[config.mk]
export PLATFORM = ihp-sg13g2
export DESIGN_NAME = lut_config_loader
export DESIGN_NICKNAME = d
export VERILOG_FILES = /design/src/rtl/lut_config_loader.sv
export SDC_FILE = /design/constraint.sdc
export NUM_CORES = 1
export LEC_CHECK = 0
export BUFFER_PORTS_ARGS = -buffer_cell sg13g2_buf_2
export CAP_MARGIN = 20
export CORE_ASPECT_RATIO = 1.1
export CORE_MARGIN = 20
export CORE_UTILIZATION = 52
export DETAILED_ROUTE_END_ITERATION = 10
export PLACE_DENSITY = 0.84
export SLEW_MARGIN = 40
export SYNTH_ARGS = -nofsm -noshare
export SYNTH_HDL_FRONTEND = slang
export SYNTH_SLANG_ARGS = --single-unit
[constraint.sdc]
create_clock -name clk -period 0.9 [get_ports clk]
set_input_delay 0.18 -clock clk [delete_from_list [all_inputs] [get_ports clk]]
set_output_delay 0.18 -clock clk [all_outputs]
set_load 0.02 [all_outputs]
[src/rtl/lut_config_loader.sv]
// Bit-serial LUT configuration loader: assembles a frame in a shadow register and commits it atomically to `values`.
// Optional even-parity check on each frame is enabled by defining LUT_CONFIG_PARITY_EN.
module lut_config_loader #(
    parameter int unsigned INPUTS = 4,
    parameter int unsigned WIDTH  = 1 << INPUTS
) (
    input  logic             clk,
    input  logic             rst,
    input  logic             start,
    input  logic             cfg_bit,
    input  logic             cfg_valid,
    output logic             cfg_ready,
    output logic [WIDTH-1:0] values,
    output logic             busy,
    output logic             done,
    output logic             error
);

    localparam int unsigned CW = $clog2(WIDTH + 1);
    localparam int unsigned IW = (INPUTS > 0) ? INPUTS : 1;

    typedef enum logic [1:0] {
        IDLE   = 2'd0,
        SHIFT  = 2'd1,
        PARITY = 2'd2,
        COMMIT = 2'd3
    } state_t;

    state_t           state;
    logic [CW-1:0]    cnt;
    logic [WIDTH-1:0] shadow;

    // Single-process FSM; cfg_ready and busy are registered alongside the state they describe.
    always_ff @(posedge clk) begin
        done <= 1'b0;
        if (rst) begin
            state     <= IDLE;
            cnt       <= '0;
            shadow    <= '0;
            values    <= '0;
            cfg_ready <= 1'b0;
            busy      <= 1'b0;
`ifdef LUT_CONFIG_PARITY_EN
            error     <= 1'b0;
`endif
        end else begin
            case (state)
                IDLE: begin
                    if (start) begin
                        state     <= SHIFT;
                        cnt       <= '0;
                        shadow    <= '0;
                        cfg_ready <= 1'b1;
                        busy      <= 1'b1;
`ifdef LUT_CONFIG_PARITY_EN
                        error     <= 1'b0;
`endif
                    end
                end
                SHIFT: begin
                    // A restart wins over the bit presented in the same cycle.
                    if (start) begin
                        cnt    <= '0;
                        shadow <= '0;
                    end else if (cfg_valid && cfg_ready) begin
                        shadow[cnt[IW-1:0]] <= cfg_bit;
                        cnt                 <= cnt + CW'(1);
                        if (cnt == CW'(WIDTH - 1)) begin
`ifdef LUT_CONFIG_PARITY_EN
                            state     <= PARITY;
`else
                            state     <= COMMIT;
                            cfg_ready <= 1'b0;
`endif
                        end
                    end
                end
`ifdef LUT_CONFIG_PARITY_EN
                PARITY: begin
                    if (start) begin
                        state  <= SHIFT;
                        cnt    <= '0;
                        shadow <= '0;
                    end else if (cfg_valid && cfg_ready) begin
                        cfg_ready <= 1'b0;
                        if (cfg_bit == ^shadow) begin
                            state <= COMMIT;
                        end else begin
                            state <= IDLE;
                            busy  <= 1'b0;
                            error <= 1'b1;
                        end
                    end
                end
`endif
                COMMIT: begin
                    values    <= shadow;
                    done      <= 1'b1;
                    state     <= IDLE;
                    cfg_ready <= 1'b0;
                    busy      <= 1'b0;
                end
                default: begin
                    state     <= IDLE;
                    cfg_ready <= 1'b0;
                    busy      <= 1'b0;
                end
            endcase
        end
    end

`ifndef LUT_CONFIG_PARITY_EN
    assign error = 1'b0;
`endif

endmodule

==> out/qor.csv, run 1 <==
metric,value,unit
critical_path_required,1000,ps
grt-ovfl-total,0,
hold_slack,162,ps
grt_max_degree,9,
slew_headroom,0.898,
ctsHoldBuffers,0,
finClkSkew,6.89,ps
die_w,123,um
powerDensity,697,nW/um^2
synth_common_cells,"nand2_1, dfrbpq_1, a21oi_1, o21ai_1, nor2_1",
drive_above_1_share,0.264,
ys_warn_count,1,
drv_fanout,0,
ctsLongestPathBuffers,2,
status,finished with violations,
synthFlopType,dfrbpq_1,
tightest_slew,256,ps
antenna_found_initial,0,
viasPerCell,5.48,
hold_start,rst,
setup_ws,-40.2,ps
fp-row-count,23,
cts_made_buffers,9,
die_area,16100,um^2
path_class,flip-flop to flip-flop,
power,3590,uW
period_share,1.04,
rr_worst_depth,7,
synth_xor_area_frac,0,
crit_path_max_fanout,4,
max_freq,1060,MHz
ir_worst_vdd,9.49,mV
synth_comb_area_leader,simple AND/OR/NAND/NOR gates,
cts_tree,done,
crit_chain,"buf_2, nand2b_2, buf_1, nor4_1, buf_2, nand2_1, o21ai_1",
synthTopCellsByArea,"dfrbpq_1, nand2_1, a21oi_1, o21ai_1, buf_8",
grt_first_pass_wirelength,11.6,mm
place_hpwl,5.40,mm
num_vias,2093,
final_max_slew_viol_count,0,
synthToLayoutAreaGrowth,31.2,%
cp-start-kind,flip-flop,
crit_path_frequent_cell,buf_2,
crit_buf_inv,3,
cts_root_buffer,buf_4,
pre_cts_slack,-183,ps
ys_types,28,
nets,382,
r2r-start,state[0],
synth_largest_area_cell,dfrbpq_1,
syn_area,3920,um^2
wl,7.91,mm
failed_checks,setup timing,
finalHoldViolCount,0,
synthSimpleGateAreaFrac,0.267,
arrival,1040,ps
yosys_register_bits,42,
yosysMostFrequentCell,nand2_1,
min_period,940,ps
cp_slowest_cell,dfrbpq_2,
grt_usage,0.0644,
reg2reg_to,cnt[4],
core,7180,um^2
critPathTopFamily,buffers and inverters,
clock-sinks,42,
p_leak,0.158,uW
final_area,5150,um^2
rrSetupSlack,-40,ps
dieHeight,131,um
nFillCells,330,
placed_area,4600,um^2
endpoint_kind,flip-flop,
ys_seq_area_frac,0.524,
cts.clk_slew.worst_paths,50,ps
maxCapViolations,0,
diodes,0,
drc,0,
cpPeakStageDelay,210,ps
drt_iter0_markers,209,
fin_util,0.717,
num_tap_cells,0,
ant_nets,0,
hold_class,input pin to flip-flop,
clkLatencyLatePin,230,ps
synth.avg_cell_area,15.5,um^2
grt_pass1_vias,1939,
port_buffers,23,
min_to,cnt[0],
io_pins,25,
drtPass1Iterations,4,
gp_congestion,0.504,
synthCells,253,
holdPathStages,2,
initial_core_util,0.547,
cts_max_level,3,
synthMuxAreaShare,0,
wl_per_cell,20.7,um
synth_compound_area_frac,0.141,
setup_viol,19,
rsz0062_at_grt,yes,
synth.top_cell.area_share,0.524,
-- per-stage QoR --
step                setup TNS, ps  instances
global placement            -1880        347
detailed placement          -3120        347
floorplan                       0        294
CTS                         -21.6        369
global route                -1210        382
finish                       -343        382
-- power breakdown --
group / internal, uW / total [uW] / switching (uW)
sequential: 2530 / 2540 / 4.57
combinational: 87.5 / 218 / 131
clock: 400 / 832 / 433
total: 3020 / 3590 / 568
-- placed cells by master (no fill, tap or decap), types with 6 or more instances in the layout --
cell | Yosys | layout
buf_8 | 5 | 6
dfrbpq_1 | 42 | 35
a21oi_1 | 33 | 21
o21ai_1 | 23 | 23
buf_4 | 2 | 12
tiehi | 1 | 42
nor2_1 | 12 | 12
a21oi_2 | 1 | 13
dfrbpq_2 | 0 | 7
nand2_2 | 0 | 7
nand2b_1 | 7 | 6
buf_1 | 6 | 36
inv_1 | 6 | 12
buf_2 | 3 | 44
nand2_1 | 78 | 71
-- timing repair --
item	CTS	global route
setup buffers	6	13
setup endpoints to repair	39	27
resized for setup	31	27
pin swaps	10	14
-- registers in the layout, indices dropped and copies added (netlist names) --
signal	flops
cnt	5
busy	1
shadow	16
state	2
values	16
cfg_ready	1
done	1
-- cells by family after synthesis --
logic type	after synthesis
and+or+nand+nor	127
buffers and inverters	22
other	2
AOI/OAI and AO/OA	60
DFF	42
-- metal layers --
layer / GRT usage / share of wire / vias to the layer above / routed length, um
Metal1: - / - / 1083 / -
Metal2: 0.179 / 0.57 / 929 / 4480
Metal3: 0.0906 / 0.38 / 79 / 2980
Metal4: 0.000292 / 0.056 / 2 / 443
Metal5: 0 / 0.00063 / - / 5
-- how the worst max path moves through the flow --
stage / end / depth (start not counted) / start
final: cnt[4] / 7 / state[0]
after global routing: cnt[3] / 7 / state[0]
after CTS: cnt[2] / 7 / state[0]
after detailed placement: shadow[3] / 6 / cfg_valid
after global placement: shadow[3] / 6 / cfg_valid
after floorplan: cnt[2] / 6 / state[0]
-- layout make-up --
| type | count | area, um^2 | share of cell area |
|---|---|---|---|
| sequential | 42 | 2070 | 0.402 |
| multi-input combinational | 187 | 1720 | 0.335 |
| timing repair buffer | 88 | 838 | 0.163 |
| tie | 43 | 312 | 0.0606 |
| clock buffer | 10 | 138 | 0.0268 |
| clock inverter | 6 | 32.7 | 0.00634 |
| inverter | 6 | 32.7 | 0.00634 |
(Power assumes the default switching activity.)
==> run 2: changes to the inputs <==
--- a/config.mk
+++ b/config.mk
@@ -9,9 +9,9 @@
 export CAP_MARGIN = 20
 export CORE_ASPECT_RATIO = 1.1
 export CORE_MARGIN = 20
-export CORE_UTILIZATION = 52
+export CORE_UTILIZATION = 45
 export DETAILED_ROUTE_END_ITERATION = 10
-export PLACE_DENSITY = 0.84
+export PLACE_DENSITY_LB_ADDON = 0.3
 export SLEW_MARGIN = 40
 export SYNTH_ARGS = -nofsm -noshare
 export SYNTH_HDL_FRONTEND = slang
==> out/qor.csv, run 2 (synthesized netlist as in run 1, its figures left out) <==
metric,value,unit
antenna_found_initial,0,
crit_buf_inv,2,
cpPeakStageDelay,200,ps
nets,377,
grt_usage,0.0554,
ant_nets,0,
drive_above_1_share,0.223,
p_leak,0.233,uW
drc,0,
drtPass1Iterations,4,
cts_tree,done,
grt_pass1_vias,1891,
multi_input_area,1700,um^2
reg2reg_to,shadow[0],
rr_worst_depth,6,
crit_path_max_fanout,7,
rsz0062_at_grt,yes,
crit_path_frequent_cell,o21ai_1,
tightest_slew,205,ps
path_class,flip-flop to flip-flop,
grt-ovfl-total,0,
power,3540,uW
die_area,17800,um^2
cts_made_buffers,9,
die_w,129,um
finClkSkew,3.63,ps
max_freq,1040,MHz
critPathTopFamily,compound AO/OA/AOI/OAI gates,
arrival,1060,ps
critical_path_required,1000,ps
num_tap_cells,0,
ctsHoldBuffers,0,
nFillCells,456,
wl,6.84,mm
min_period,959,ps
grt_max_degree,9,
dieHeight,138,um
viasPerCell,5.16,
initial_core_util,0.468,
synthToLayoutAreaGrowth,29.0,%
cp-start-kind,flip-flop,
setup_ws,-59.3,ps
cts_root_buffer,buf_4,
maxCapViolations,0,
fp-row-count,25,
io_pins,25,
place_hpwl,5.20,mm
min_to,busy,
setup_viol,12,
grt_first_pass_wirelength,11.0,mm
mostFrequentLayoutCells,"nand2_1, tiehi, buf_1",
startpoint,state[0],
pre_cts_slack,-93.6,ps
r2r-start,state[0],
holdPathStages,3,
slew_headroom,0.918,
hold_start,rst,
failed_checks,setup timing,
ir_worst_vdd,7.93,mV
hold_class,input pin to flip-flop,
wl_per_cell,18.2,um
cts_max_level,3,
clkLatencyLatePin,240,ps
diodes,0,
cp_slowest_cell,dfrbpq_2,
crit_chain,"and3_2, o21ai_1, buf_4, buf_2, a21oi_1, o21ai_1",
ctsLongestPathBuffers,2,
clock-sinks,42,
num_vias,1941,
cts.clk_slew.worst_paths,40,ps
status,finished with violations,
drt_iter0_markers,109,
drv_fanout,0,
top_regs,"shadow: 16 flops, values: 16 flops, cnt: 5 flops",
core,8390,um^2
rrSetupSlack,-60,ps
powerDensity,700,nW/um^2
endpoint_kind,flip-flop,
port_buffers,23,
gp_congestion,0.486,
period_share,1.07,
finalHoldViolCount,0,
hold_slack,242,ps
final_max_slew_viol_count,0,
seq_area,2070,um^2
final_common_cell,nand2_1,
[run 2: cell count changes in the layout (fill, tap and decap cells not counted), moves of 3 or more]
cell | before | now
buf_2 | 44 | 35
nand2_1 | 71 | 77
nand2_2 | 7 | 1
buf_1 | 36 | 39
[run 2: timing repair]
action | in CTS | in global routing
resized for setup | 21 | 15
pin swaps | 13 | 13
setup endpoints to repair | 20 | 34
setup buffers | 5 | 9
[run 2: layer usage]
layer   share of wire  vias up  global-route usage  wire length, um
Metal5              0        -                   0                0
Metal4          0.046        0             0.00229              312
Metal3           0.41       37              0.0838             2820
Metal2           0.54      834               0.141             3710
Metal1              -     1070                   -                -
[run 2: how the worst max path moves through the flow]
stage               depth (start not counted)         to
floorplan                                   6     cnt[2]
global placement                            6  shadow[1]
detailed placement                          6  shadow[1]
CTS                                         6  shadow[1]
global route                                6  shadow[0]
finish                                      6  shadow[0]
[run 2: final cells by class]
cell class	instances	area share
clock buffer	9	0.0258
clock inverter	6	0.00645
inverter	6	0.00645
multi-input combinational	187	0.335
sequential	42	0.409
tie	43	0.0616
timing repair buffer	83	0.155
[run 2: stage by stage]
stage               utilization  TNS [ps]  area (um^2)  std cells
floorplan                     -         0         4220        294
global placement          0.556      -648         4660        350
detailed placement        0.556     -1100         4660        350
CTS                       0.590      -244         4950        370
global route              0.603     -1440         5060        376
finish                    0.603      -271         5060        376
[run 2: report_power, final]
group / switching [uW] / internal (uW)
combinational: 118 / 73.1
sequential: 4.25 / 2530
clock: 430 / 387
total: 553 / 2990
[run 2: worst min-delay path, stage by stage]
cell and delay (ps):
buf_2 110, nor2_1 80, and2_1 70
==> run 3: changes to the inputs <==
==> constraint.sdc (replaced) <==
create_clock -name clk -period 0.9 [get_ports clk]
set_input_delay 0.135 -clock clk [delete_from_list [all_inputs] [get_ports clk]]
set_output_delay 0.135 -clock clk [all_outputs]
set_load 0.02 [all_outputs]
==> out/qor.csv, run 3 (synthesized netlist as in run 1, its figures left out) <==
metric,value,unit
cts_root_buffer,buf_4,
r2r-start,state[1],
port_buffers,23,
power_switching,576,uW
crit_path_max_fanout,8,
nets,368,
final_common_cell,nand2_1,
finalHoldViolCount,0,
crit_buf_inv,2,
critical_path_required,1010,ps
core,8390,um^2
rrSetupSlack,-20,ps
endpoint_kind,flip-flop,
finClkSkew,11.9,ps
drtPass1Iterations,4,
clkLatencyLatePin,240,ps
setup_ws,-24.6,ps
ctsLongestPathBuffers,2,
grt_pass1_vias,1960,
status,finished with violations,
synthToLayoutAreaGrowth,28.8,%
wl_per_cell,19.1,um
wl,7.02,mm
place_hpwl,5.35,mm
rsz0062_at_grt,yes,
power_frac_comb,0.056,
cts_tree,done,
num_tap_cells,0,
crit_chain,"nand2b_2, nor2_2, buf_8, buf_16, a21oi_1, o21ai_1",
cp-start-kind,flip-flop,
io_pins,25,
cp_slowest_cell,dfrbpq_1,
rr_worst_depth,6,
mostFrequentLayoutCells,"nand2_1, tiehi, buf_2",
cpPeakStageDelay,240,ps
period_share,1.03,
path_class,flip-flop to flip-flop,
initial_core_util,0.468,
drive_above_1_share,0.239,
final_max_slew_viol_count,0,
arrival,1030,ps
failed_checks,setup timing,
grt_max_degree,9,
reg2reg_to,shadow[9],
p_leak,0.229,uW
diodes,0,
pwr-share-clk,0.238,
p_int,3010,uW
endpoint,shadow[9],
nFillCells,477,
die_w,129,um
switching_share,0.161,
ant_nets,0,
cts_max_level,3,
slew_headroom,0.898,
drt_iter0_markers,104,
num_vias,1898,
hold_class,input pin to flip-flop,
viasPerCell,5.16,
min_period,925,ps
startpoint,state[1],
final_area,5050,um^2
grt_first_pass_wirelength,11.3,mm
placed_area,4600,um^2
die_area,17800,um^2
cts.clk_slew.worst_paths,50,ps
powerDensity,710,nW/um^2
setup_viol,16,
grt-ovfl-total,0,
ir_worst_vdd,7.94,mV
gp_congestion,0.486,
dieHeight,138,um
pre_cts_slack,-85.0,ps
maxCapViolations,0,
grt_usage,0.0561,
top_regs,"shadow: 16 flops, values: 16 flops, cnt: 5 flops",
cp_num_cells,6,
power,3590,uW
critPathTopFamily,flip-flops,
tightest_slew,255,ps
ctsHoldBuffers,0,
clock-sinks,42,
max_freq,1080,MHz
power_frac_seq,0.707,
drv_fanout,0,
fp-row-count,25,
antenna_found_initial,0,
cts_made_buffers,9,
drc,0,
[run 3: changes by cell type in the layout (fill, tap and decap cells not counted), moves of 2 or more]
cell	delta
buf_1	-14
buf_2	+4
nand2_1	-4
nand2_2	+4
dfrbpq_1	+2
dfrbpq_2	-2
[run 3: worst min-delay path by stage]
stage | cells after the start | from | to | slack (ps)
floorplan | 2 | shadow[11] | values[11] | 270
detailed placement | 2 | shadow[10] | values[10] | 290
finish | 3 | rst | state[1] | 160
CTS | 4 | rst | shadow[3] | 180
global route | 3 | rst | state[1] | 160
global placement | 2 | shadow[8] | values[8] | 280
[run 3: power groups by stage]
| stage | combinational [uW] | sequential, uW | clock [uW] |
|---|---|---|---|
| 5_1_grt | 219 | 2530 | 950 |
| 6_report | 200 | 2530 | 853 |
| 2_1_floorplan | 103 | 2570 | 0 |
| 3_5_place_dp | 146 | 2570 | 0 |
| 4_1_cts | 190 | 2530 | 882 |
| 3_3_place_gp | 146 | 2570 | 0 |
[run 3: routing by layer]
metal   wire [um]  part of all wire  track usage
Metal5          0                 0            0
Metal4        205             0.029      0.00178
Metal3       2890              0.41       0.0846
Metal2       3930              0.56        0.144
[run 3: worst reg2reg max path, delay by kind of cell, from the launching register on]
family	cells	stage delay (ps)
flops	1	240
buf+inv	2	180
simple gates	2	240
compound gates	2	140
[run 3: cell type report]
class	count	area [um^2]	share of cell area
Timing Repair Buffer	74	782	0.155
Multi-Input combinational cell	187	1690	0.335
Sequential cell	42	2070	0.409
Inverter	6	32.7	0.00646
Clock inverter	6	32.7	0.00646
Tie cell	43	312	0.0617
Clock buffer	10	138	0.0273
[run 3: timing repair]
item	CTS	global route
pin swaps	17	4
hold endpoints to repair	0	0
endpoints found under the setup margin	22	26
gates resized for setup	33	14
setup buffers	4	1
[run 3: stage by stage]
stage | hold WS, ps | TNS, ps | util | instances
floorplan | 271 | 0 | - | 294
global placement | 278 | -579 | 0.548 | 347
detailed placement | 286 | -1040 | 0.548 | 347
CTS | 176 | -220 | 0.595 | 367
global route | 165 | -1110 | 0.602 | 368
finish | 162 | -252 | 0.602 | 368
